[src/rtl/upcount_ctrl.sv]
`default_nettype none
// ============================================================================
//  Module      : upcount_ctrl
//  Description : Run controller for an external N-bit up-counter. A run is
//                requested with i_start in IDLE. The controller then loads
//                the counter with the captured start value and enables it
//                until the counter value i_q equals the captured end value.
//                After that it raises a one-cycle o_done pulse. i_abort ends
//                a run without o_done. i_pause freezes counting.
//  Ports       : clk, rst            - clock, synchronous active-high reset
//                i_start, i_abort    - run request / run termination
//                i_pause             - hold the counter while running
//                i_start_val         - first count value (N bits)
//                i_end_val           - terminal count value (N bits)
//                i_q                 - present counter value (N bits)
//                o_r                 - counter parallel-load value (N bits)
//                o_l, o_e            - counter load strobe / count enable
//                o_busy, o_done      - run in progress / completion pulse
//  Revision    : 1.0 - initial release
// ============================================================================
module upcount_ctrl #(
    parameter int N = 4
) (
    input  logic         clk,
    input  logic         rst,
    input  logic         i_start,
    input  logic         i_abort,
    input  logic         i_pause,
    input  logic [N-1:0] i_start_val,
    input  logic [N-1:0] i_end_val,
    input  logic [N-1:0] i_q,
    output logic [N-1:0] o_r,
    output logic         o_l,
    output logic         o_e,
    output logic         o_busy,
    output logic         o_done
);

    typedef enum logic [1:0] {
        S_IDLE = 2'd0,
        S_LOAD = 2'd1,
        S_RUN  = 2'd2,
        S_DONE = 2'd3
    } state_t;

    state_t       r_state;
    state_t       w_next;
    logic [N-1:0] r_start;
    logic [N-1:0] r_end;
    logic         w_accept;
    logic         w_at_end;

    // Abort wins over a simultaneous start, so nothing is captured then.
    assign w_accept = (r_state == S_IDLE) && i_start && !i_abort;
    assign w_at_end = (i_q == r_end);

    always_ff @(posedge clk) begin
        if (rst) begin
            r_state <= S_IDLE;
            r_start <= '0;
            r_end   <= '0;
        end else begin
            r_state <= w_next;
            if (w_accept) begin
                r_start <= i_start_val;
                r_end   <= i_end_val;
            end
        end
    end

    always_comb begin
        w_next = r_state;
        o_l    = 1'b0;
        o_e    = 1'b0;
        o_busy = 1'b0;
        o_done = 1'b0;
        case (r_state)
            S_IDLE: begin
                if (w_accept) begin
                    w_next = S_LOAD;
                end
            end
            S_LOAD: begin
                o_busy = 1'b1;
                o_l    = !i_abort;
                w_next = i_abort ? S_IDLE : S_RUN;
            end
            S_RUN: begin
                o_busy = 1'b1;
                if (i_abort) begin
                    w_next = S_IDLE;
                end else if (w_at_end) begin
                    // Terminal value reached: finish regardless of pause.
                    w_next = S_DONE;
                end else begin
                    o_e = !i_pause;
                end
            end
            S_DONE: begin
                // Abort is deliberately ignored here; the pulse always fires.
                o_done = 1'b1;
                w_next = S_IDLE;
            end
            default: begin
                w_next = S_IDLE;
            end
        endcase
    end

    assign o_r = r_start;

endmodule
`default_nettype wire

[config.mk]
export PLATFORM = asap7
export DESIGN_NAME = upcount_ctrl
export DESIGN_NICKNAME = d
export VERILOG_FILES = /design/src/rtl/upcount_ctrl.sv
export SDC_FILE = /design/constraint.sdc
export NUM_CORES = 1
export LEC_CHECK = 0
export BUFFER_PORTS_ARGS = -buffer_cell BUFx2_ASAP7_75t_R
export CAP_MARGIN = 20
export CORE_UTILIZATION = 42
export CORNER = BC
export DETAILED_ROUTE_END_ITERATION = 10
export PLACE_DENSITY = 0.74
export SYNTH_ARGS = -nofsm -noshare
export SYNTH_HDL_FRONTEND = slang
export SYNTH_SLANG_ARGS = --single-unit
export TNS_END_PERCENT = 5
[constraint.sdc]
# times in ps, capacitances in fF
create_clock -name clk -period 130 [get_ports clk]
set_clock_uncertainty 10 [all_clocks]
set_input_delay 19.5 -clock clk [delete_from_list [all_inputs] [get_ports clk]]
set_output_delay 19.5 -clock clk [all_outputs]
set_load 3 [all_outputs]
==> results of run 1 <==
==> worst min-delay path, stage by stage <==
cell,delay [ps]
BUFx2,10
BUFx2,13
NOR2x1,7
AND2x2,13
==> sequential cells by signal (all words and copies together), names as in the netlist <==
| name | cells |
|---|---|
| r_end | 4 |
| r_state | 2 |
| o_r | 4 |
==> cell usage in the layout, fill, tap and decap left out <==
master,count
BUFx4f,1
DFFHQNx2,1
AND4x2,1
AND2x2,2
AND4x1,1
DFFHQNx1,9
OA211x2,9
BUFx3,3
BUFx6f,3
NOR2x1,3
AND5x1,1
AND3x1,1
INVx1,13
BUFx2,25
XOR2x2,5
OR4x1,9
NAND2x2,1
==> cells by family (layout without fill, tap and decap cells) <==
| logic type | after synthesis | count (layout) | synth area share (%) |
|---|---|---|---|
| and+or+nand+nor | 19 | 19 | 25.7 |
| DFF | 10 | 10 | 39.0 |
| buffers and inverters | 15 | 45 | 10.5 |
| AOI/OAI and AO/OA | 9 | 9 | 14.0 |
| xor gates and xnor gates | 5 | 5 | 10.7 |
==> worst min-delay path by stage <==
stage | endpoint | slack, ps
after floorplan | r_state[1] | 18
after global placement | r_state[1] | 32
after detailed placement | r_state[1] | 32
after CTS | r_state[1] | 10
after global routing | r_state[1] | 10
final | r_state[1] | 10
==> where the power goes <==
part	total (W)	switching [W]	internal [W]
clock network	0.0000931	0.0000437	0.0000494
logic	0.0000661	0.0000280	0.0000382
registers	0.000130	0.00000437	0.000125
total	0.000289	0.0000761	0.000213
==> routing by layer <==
| metal | routed length [um] | vias to the layer above | track usage, % |
|---|---|---|---|
| M1 | - | 262 | - |
| M2 | 57 | 304 | 10.1 |
| M3 | 70 | 33 | 10.2 |
| M4 | 12 | 19 | 2.78 |
| M5 | 9 | 0 | 2.85 |
| M6 | 0 | 0 | 0 |
| M7 | 0 | - | 0 |
==> per-stage QoR <==
| step | worst slack [ps] | utilization (%) | hold slack, ps | instance area, sq um | power (W) |
|---|---|---|---|---|---|
| after floorplan | -3.01 | - | 17.5 | 7.49 | 0.000176 |
| after global placement | -12.9 | 60.7 | 31.9 | 10.2 | 0.000197 |
| after detailed placement | -12.8 | 60.7 | 31.9 | 10.2 | 0.000197 |
| after CTS | -44.9 | 63.7 | 10.4 | 10.7 | 0.000289 |
| after global routing | -48.0 | 64.1 | 10.4 | 10.8 | 0.000295 |
| final | -44.9 | 64.1 | 10.1 | 10.8 | 0.000289 |
==> area by class of cell <==
cell class                 instances  area [sq um]
multi-input combinational         33          3.78
tap                               30         0.875
fill                             108          6.05
clock buffer                       4         0.335
timing repair buffer              28          2.30
inverter                          13         0.569
sequential                        10          2.93
==> timing repair <==
item,CTS,global route
pin swaps,3,1
resized for setup,4,1
hold endpoints to repair,1,0
hold buffers,1,0
setup buffers,0,0
endpoints found under the setup margin,13,14
cloned,0,0
==> reports/metrics.cfg, run 1 <==
[floorplanning]
die_h_um = 6.22
ios = 25
dieArea_sq_um = 38.7
rows = 15
initial_core_util_pct = 44.4
die_x_um = 6.22
coreArea_sq_um = 16.8

[sta]
rsz0062_at_grt = yes
fin_tns_setup_ps = -153
finalMaxSlewViolations = 0
setup_ws_ps = -44.9
worst_pin_slew_ps = 37.2
setup_viol_count_final = 13
fin_crit_ps = 175
hold_violations = 0
relSlewSlack_pct = 88.4
layout_worst_path_cycle_share_pct = 135
max_freq_ghz = 5.72

[outcome]
status = complete, but fails checks
violations = negative setup slack

[worst_setup_path]
critPathArrivalTime_ps = 145
critical_path_class = register to primary output
slowest_stage = DFFHQNx1
r2r_setup_slack_ps = -4
max_stage_delay_ps = 42
start_kind = register
cp.depth = 4
crit_end = o_e
reg2regPathDepth = 3
critical_path_required_ps = 101
crit_buf_inv = 1
end_kind = primary output
reg2reg_from = r_end[1]
cpLargestDelayFamily = flip-flops
crit_chain = XOR2x2 -> AND4x1 -> NOR2x1 -> BUFx3
cp-startpoint = r_end[1]
cp_max_fo = 2
rr_endpoint = r_state[0]

[drt]
remaining_drc_errors = 0
routed_via_density = 5.24
initialDrtViolationCount = 4
vias = 618
avgRoutedWirePerCell_um = 1.27
dr.pass1.iters = 2
postRouteAntennaNets = 0
drt-total-wl_um = 150

[finish]
syn2layout_area_growth_pct = 44.2
fin_cells = 118
antenna_cells = 0
drive_gt1_share_pct = 58.0
nNetsFinal = 106

[placed_design]
place_congestion = 0.463
io_buffers = 24
dpl.cell_count = 113
hpwl_um = 121

[clock_tree]
cts_tree = built
path_clk_slew_ps = 15
ctsRootBufferMaster = BUFx2
cts.sinks = 10
htreeDepth = 1
numCtsBuffers = 3
clkLatencyLatePin_ps = 29
clockBufferDepth = 2

[logic_synthesis]
synth.yosys.seq_area_share_pct = 39.0
synth.largest_area_cell = DFFHQNx1
synth_warnings = 1
synthFlopType = DFFHQNx1
synth-seq-cells = 10
synth_cells = 58
synth_top_area_share_pct = 39.0
synth_area_leaders = DFFHQNx1 39%, OA211x2 14%, OR4x1 12%
syn_area_per_cell_sq_um = 0.129
synth.net_count = 75
synthMostInstantiatedCell = INVx1
netlist-cell-type-count = 14
postSynth.asyncResetShare_pct = 0
syn_area_sq_um = 7.48
ys_top_cells_by_count = 13 x INVx1, 10 x DFFHQNx1, 9 x OA211x2, 9 x OR4x1, 5 x XOR2x2

[power]
vdd_drop_max_v = 0.00668
leakage_nw = 6.93
p_per_area_mw_per_mm2 = 26800

[global_routing]
grt_overflow = 0
grt_max_degree = 10
grt_first_pass_wirelength_um = 243
grt.total_usage_pct = 5.26
grt_pass1_vias = 662

[run]
maxCapViolCount = 0

[hold_path]
hold_start = rst
holdPathStages = 4
hp-class = input port to register

(Power assumes the default switching activity.)
==> inputs of run 2 (changes only) <==
Settings changed: CORE_UTILIZATION 42 to 46, PLACE_DENSITY 0.74 to 0.77.
Clock period 130 ps to 162 ps, I/O delays scaled along.
==> run 2 against run 1 <==
Compared with the run above: the run still ends with negative setup slack unresolved; critical path depth unchanged; via count down 0.49%; largest cell class unchanged; sequential cell count unchanged; first-iteration DRC count down 25%; power down 21%; clock power down 21%; critical endpoint unchanged; non-clock buffer count down 2; wire length down 6.7%; count of clock-buffer cells in the layout unchanged; combinational power down 23%; register-to-register slack better by 28 ps.
==> reports/metrics.cfg, run 2 (synthesis results as in run 1) <==
[clock_tree]
ctsRootBufferMaster = BUFx2
numCtsBuffers = 3  ; unchanged
clockBufferDepth = 2  ; unchanged
clkLatencyLatePin_ps = 29  ; about the same
htreeDepth = 1  ; unchanged
cts_tree = built
cts.sinks = 10  ; unchanged
path_clk_slew_ps = 15  ; about the same

[placed_design]
io_buffers = 24  ; unchanged
place_congestion = 0.488  ; +5.4%
dp_slack_ps = 10.1  ; +23.0 ps
hpwl_um = 116  ; -4.2%

[finish]
fillers = 88  ; -19%
drive_gt1_share_pct = 59.3  ; +1.3 points
nNetsFinal = 104  ; -1.9%
seqCellArea_sq_um = 2.95  ; +0.50%
syn2layout_area_growth_pct = 40.1
multiInputGateArea_sq_um = 3.78  ; unchanged
antenna_cells = 0  ; unchanged
final_common_cell = BUFx2
mostFrequentLayoutCells = 24 x BUFx2, 12 x INVx1, 9 x OR4x1, 9 x OA211x2, 8 x DFFHQNx1

[drt]
dr.pass1.iters = 2  ; unchanged
vias = 615  ; -0.49%
remaining_drc_errors = 0  ; unchanged
drt-total-wl_um = 140  ; -6.7%
postRouteAntennaNets = 0  ; unchanged
initialDrtViolationCount = 3  ; -1
routed_via_density = 5.39  ; +3.0%
avgRoutedWirePerCell_um = 1.23  ; -3.4%

[floorplanning]
rows = 14  ; -1
die_x_um = 6.03  ; -3.0%
ios = 25  ; unchanged
initial_core_util_pct = 49.5  ; +5.1 points
coreArea_sq_um = 15.1  ; -10%
dieArea_sq_um = 36.4  ; -6.0%
die_h_um = 6.03  ; -3.0%

[sta]
worst_hold_slack_ps = 5.96  ; -4.17 ps
finalMaxSlewViolations = 0  ; unchanged
worst_pin_slew_ps = 37.3  ; +0.116 ps
layout_worst_path_cycle_share_pct = 111
relSlewSlack_pct = 88.4  ; about the same
setup_ws_ps = -17.6  ; +27.3 ps
hold_violations = 0  ; unchanged
fin_crit_ps = 180
fin_tns_setup_ps = -32.9  ; +121 ps
max_freq_ghz = 5.57
rsz0062_at_grt = yes
setup_viol_count_final = 3  ; -10

[power]
vdd_drop_max_v = 0.00558  ; -17%
switchingPower_w = 0.0000596  ; -22%
power.total_w = 0.000229  ; -21%
power_frac_seq_pct = 45.8  ; +0.9 points
swShare_pct = 26.0  ; -0.32 points
leakage_nw = 6.52  ; -5.8%
clockPowerShare_pct = 32.1  ; about the same
intPower_w = 0.000170  ; -20%
p_per_area_mw_per_mm2 = 21900  ; -18%
p_comb_share_pct = 22.1  ; -0.8 points

[hold_path]
hold_path_end = r_state[1]
hold_start = rst
hp-class = input port to register
holdPathStages = 3  ; -1

[run]
maxCapViolCount = 0  ; unchanged

[worst_setup_path]
r2r_setup_slack_ps = 24  ; +28 ps
critical_path_class = register to primary output
rr_endpoint = o_r[3]
start_kind = register
critPathArrivalTime_ps = 145  ; about the same
reg2reg_from = r_state[1]
critical_path_required_ps = 128  ; +27 ps
reg2regPathDepth = 2  ; -1
cp_max_fo = 2  ; unchanged
end_kind = primary output

[outcome]
violations = negative setup slack
status = complete, but fails checks

[global_routing]
grt_first_pass_wirelength_um = 235  ; -3.3%
use_m4_pct = 2.74  ; -0.036 points
grt_overflow = 0  ; unchanged
m2_usage_pct = 9.28  ; -0.81 points
m3_usage_pct = 9.51  ; -0.67 points
grt.total_usage_pct = 5.11  ; -0.15 points
grt_pass1_vias = 663  ; +0.15%
grt_max_degree = 10  ; unchanged
busiest_layer = M3

-- run 2: cell count changes in the layout (fill, tap and decap cells not counted) --
cell      before  now
INVx2          0    1
DFFHQNx2       1    2
BUFx3          3    4
DFFHQNx1       9    8
INVx1         13   12
BUFx6f         3    1
BUFx2         25   24
-- run 2: worst max-delay path by stage --
stage / start / endpoint
after floorplan: r_state[0] / o_r[0]
after global placement: r_state[0] / o_e
after detailed placement: r_state[0] / o_e
after CTS: r_end[1] / o_e
after global routing: r_end[2] / o_e
final: r_end[2] / o_e
-- run 2: final cells by class --
type                            instances  share of cell area [%]
Clock buffer                            4                    3.20
Multi-Input combinational cell         33                    36.0
Inverter                               13                    5.56
Tap cell                               28                    7.79
Timing Repair Buffer                   26                    19.3
Sequential cell                        10                    28.1
-- run 2: power groups by stage --
| stage | sequential (W) | combinational, W | clock, W |
|---|---|---|---|
| 6_report | 0.000105 | 0.0000506 | 0.0000737 |
| 2_1_floorplan | 0.000107 | 0.0000341 | 0 |
| 3_5_place_dp | 0.000108 | 0.0000495 | 0 |
| 4_1_cts | 0.000105 | 0.0000508 | 0.0000737 |
| 3_3_place_gp | 0.000108 | 0.0000495 | 0 |
| 5_1_grt | 0.000105 | 0.0000529 | 0.0000779 |
-- run 2: routing by layer --
metal,vias up,routed length [um]
M7,-,0
M6,0,0
M5,0,14
M4,16,12
M3,38,63
M2,303,50
M1,258,-
-- run 2: repair_timing --
| item | in CTS | in global routing |
|---|---|---|
| pin swaps | 3 | 3 |
| setup buffers | 0 | 0 |
| gates resized for setup | 7 | 0 |
| endpoints found under the setup margin | 3 | 3 |
| hold buffers | 0 | 0 |
-- run 2: through the flow --
stage / std cells / cell area (sq um) / utilization [%]
global placement: 110 / 10.0 / 66.2
global route: 114 / 10.5 / 69.4
CTS: 114 / 10.5 / 69.4
finish: 114 / 10.5 / 69.4
floorplan: 58 / 7.48 / -
detailed placement: 110 / 10.0 / 66.2
-- run 2: critical path, cell delays in order (launching register included) --
cell and delay [ps]:
DFFHQNx1 42, XOR2x2 28, AND4x1 24, NOR2x1 8, BUFx3 15
==> inputs of run 3 (changes only) <==
Settings changed: PLACE_DENSITY 0.77 to 0.86.
==> run 3 against run 2 <==
Compared with the run above: the flow still finishes with violations (negative setup slack); maximum frequency down 0.46%; sequential share of layout area stayed put; critical path depth stayed put; first-iteration DRC count rose to 2.7 times the previous value; cell area stayed put; critical path type unchanged; sequential cell count did not move; wire length up 6.4%; hold slack worse by 0.52 ps; sequential power barely moved.
==> reports/metrics.cfg, run 3 (synthesis results as in run 1) <==
[drt]
initialDrtViolationCount = 8  ; +5
dr.pass1.iters = 2  ; unchanged
remaining_drc_errors = 0  ; unchanged
avgRoutedWirePerCell_um = 1.31  ; +6.4%
postRouteAntennaNets = 0  ; unchanged
drt-total-wl_um = 149  ; +6.4%
routed_via_density = 5.35  ; -0.81%
vias = 610  ; -0.81%

[global_routing]
grt_overflow = 0  ; unchanged
grt_pass1_vias = 641  ; -3.3%
grt_first_pass_wirelength_um = 246  ; +4.7%
grt.total_usage_pct = 5.53  ; +0.42 points
grt_max_degree = 10  ; unchanged

[worst_setup_path]
rr_endpoint = r_end[1]
critical_path_class = register to primary output
critical_path_required_ps = 128  ; about the same
reg2regPathDepth = 2  ; unchanged
start_kind = register
end_kind = primary output
reg2reg_from = r_state[1]
critPathArrivalTime_ps = 146  ; about the same
r2r_setup_slack_ps = 23  ; about the same
cp_max_fo = 2  ; unchanged

[finish]
syn2layout_area_growth_pct = 40.1  ; unchanged
mostFrequentLayoutCells = 24 x BUFx2, 12 x INVx1, 9 x OR4x1, 9 x OA211x2, 8 x DFFHQNx1
nNetsFinal = 104  ; unchanged
drive_gt1_share_pct = 59.3  ; unchanged
final_cell_area_sq_um = 10.5  ; unchanged
fillers = 85  ; -3.4%
final_common_cell = BUFx2
antenna_cells = 0  ; unchanged

[floorplanning]
rows = 14  ; unchanged
die_h_um = 6.03  ; unchanged
initial_core_util_pct = 49.5  ; unchanged
coreArea_sq_um = 15.1  ; unchanged
die_x_um = 6.03  ; unchanged
dieArea_sq_um = 36.4  ; unchanged
ios = 25  ; unchanged

[clock_tree]
cts_hold_buf = 0  ; unchanged
htreeDepth = 1  ; unchanged
postCtsSetupBuffers = 0  ; unchanged
path_clk_slew_ps = 16  ; about the same
numCtsBuffers = 3  ; unchanged
cts_tree = built
clkLatencyLatePin_ps = 30  ; about the same
clockBufferDepth = 2  ; unchanged
cts.sinks = 10  ; unchanged
ctsRootBufferMaster = BUFx2

[sta]
max_freq_ghz = 5.54  ; -0.46%
setup_ws_ps = -18.4  ; -0.834 ps
fin_crit_ps = 180  ; +0.834 ps
relSlewSlack_pct = 88.0  ; -0.36 points
setup_viol_count_final = 3  ; unchanged
rsz0062_at_grt = yes
finalMaxSlewViolations = 0  ; unchanged
layout_worst_path_cycle_share_pct = 111  ; +0.51 points
worst_pin_slew_ps = 38.4  ; +1.17 ps
hold_violations = 0  ; unchanged

[power]
leakage_nw = 6.52  ; about the same
clockPowerShare_pct = 32.4  ; +0.3 points
switchingPower_w = 0.0000610  ; +2.4%
swShare_pct = 26.4  ; +0.45 points
vdd_drop_max_v = 0.00478  ; -14%
power_frac_seq_pct = 45.5  ; -0.3 points
p_comb_share_pct = 22.0  ; about the same
power.total_w = 0.000231  ; +0.60%
intPower_w = 0.000170  ; about the same
p_per_area_mw_per_mm2 = 22000  ; +0.60%

[hold_path]
hold_path_end = r_state[1]
hp-class = input port to register
holdPathStages = 3  ; unchanged
hold_start = rst

[placed_design]
io_buffers = 24  ; unchanged
hpwl_um = 122  ; +5.2%
place_congestion = 0.477  ; -2.2%
dp_slack_ps = 9.65  ; -0.486 ps
postPlaceCellArea_sq_um = 10.0  ; unchanged

[outcome]
violations = negative setup slack
status = complete, but fails checks

[run]
maxCapViolCount = 0  ; unchanged

[run 3: power by group through the flow]
stage	logic, W	registers (W)	clock network (W)
final	0.0000509	0.000105	0.0000748
after global routing	0.0000528	0.000105	0.0000780
after CTS	0.0000510	0.000105	0.0000749
after detailed placement	0.0000497	0.000108	0
after global placement	0.0000493	0.000108	0
after floorplan	0.0000341	0.000107	0
[run 3: metrics by stage]
stage / setup TNS (ps) / util [%] / hold WS [ps] / instances
CTS: -34.6 / 69.4 / 5.95 / 114
global route: -43.9 / 69.4 / 5.75 / 114
finish: -33.9 / 69.4 / 5.44 / 114
floorplan: 0 / - / 22.3 / 58
detailed placement: 0 / 66.2 / 37.2 / 110
global placement: 0 / 66.2 / 36.6 / 110
[run 3: final cells by class]
cell class / instances / area, sq um / area share [%]
clock buffers: 4 / 0.335 / 3.20
well taps: 28 / 0.816 / 7.79
inverters: 13 / 0.583 / 5.56
multi-input cells: 33 / 3.78 / 36.0
repair buffers: 26 / 2.03 / 19.3
flip-flops and latches: 10 / 2.95 / 28.1
[run 3: critical path, cell delays in order (launching register included)]
cell and delay, ps:
DFFHQNx1 42, XOR2x2 28, AND4x1 24, NOR2x1 8, BUFx3 15
[run 3: worst max path at each step]
stage | startpoint | to | cells past startpoint | slack (ps)
after floorplan | r_state[0] | o_r[0] | 3 | 22
after global placement | r_state[0] | o_e | 4 | 12
after detailed placement | r_state[0] | o_e | 4 | 10
after CTS | r_end[3] | o_e | 4 | -19
after global routing | r_end[2] | o_e | 4 | -22
final | r_end[2] | o_e | 4 | -18
[run 3: repair_timing]
action / in CTS / in global routing
setup endpoints to repair: 3 / 3
endpoints found under the hold margin: 0 / 0
pin swaps: 3 / 1
gates resized for setup: 7 / 0
[run 3: layer usage]
layer	GRT usage, %	up-vias	routed length (um)
M7	0	-	0
M6	0	0	0
M5	2.94	0	10
M4	3.94	16	14
M3	9.87	38	66
M2	10.7	298	56
M1	-	258	-
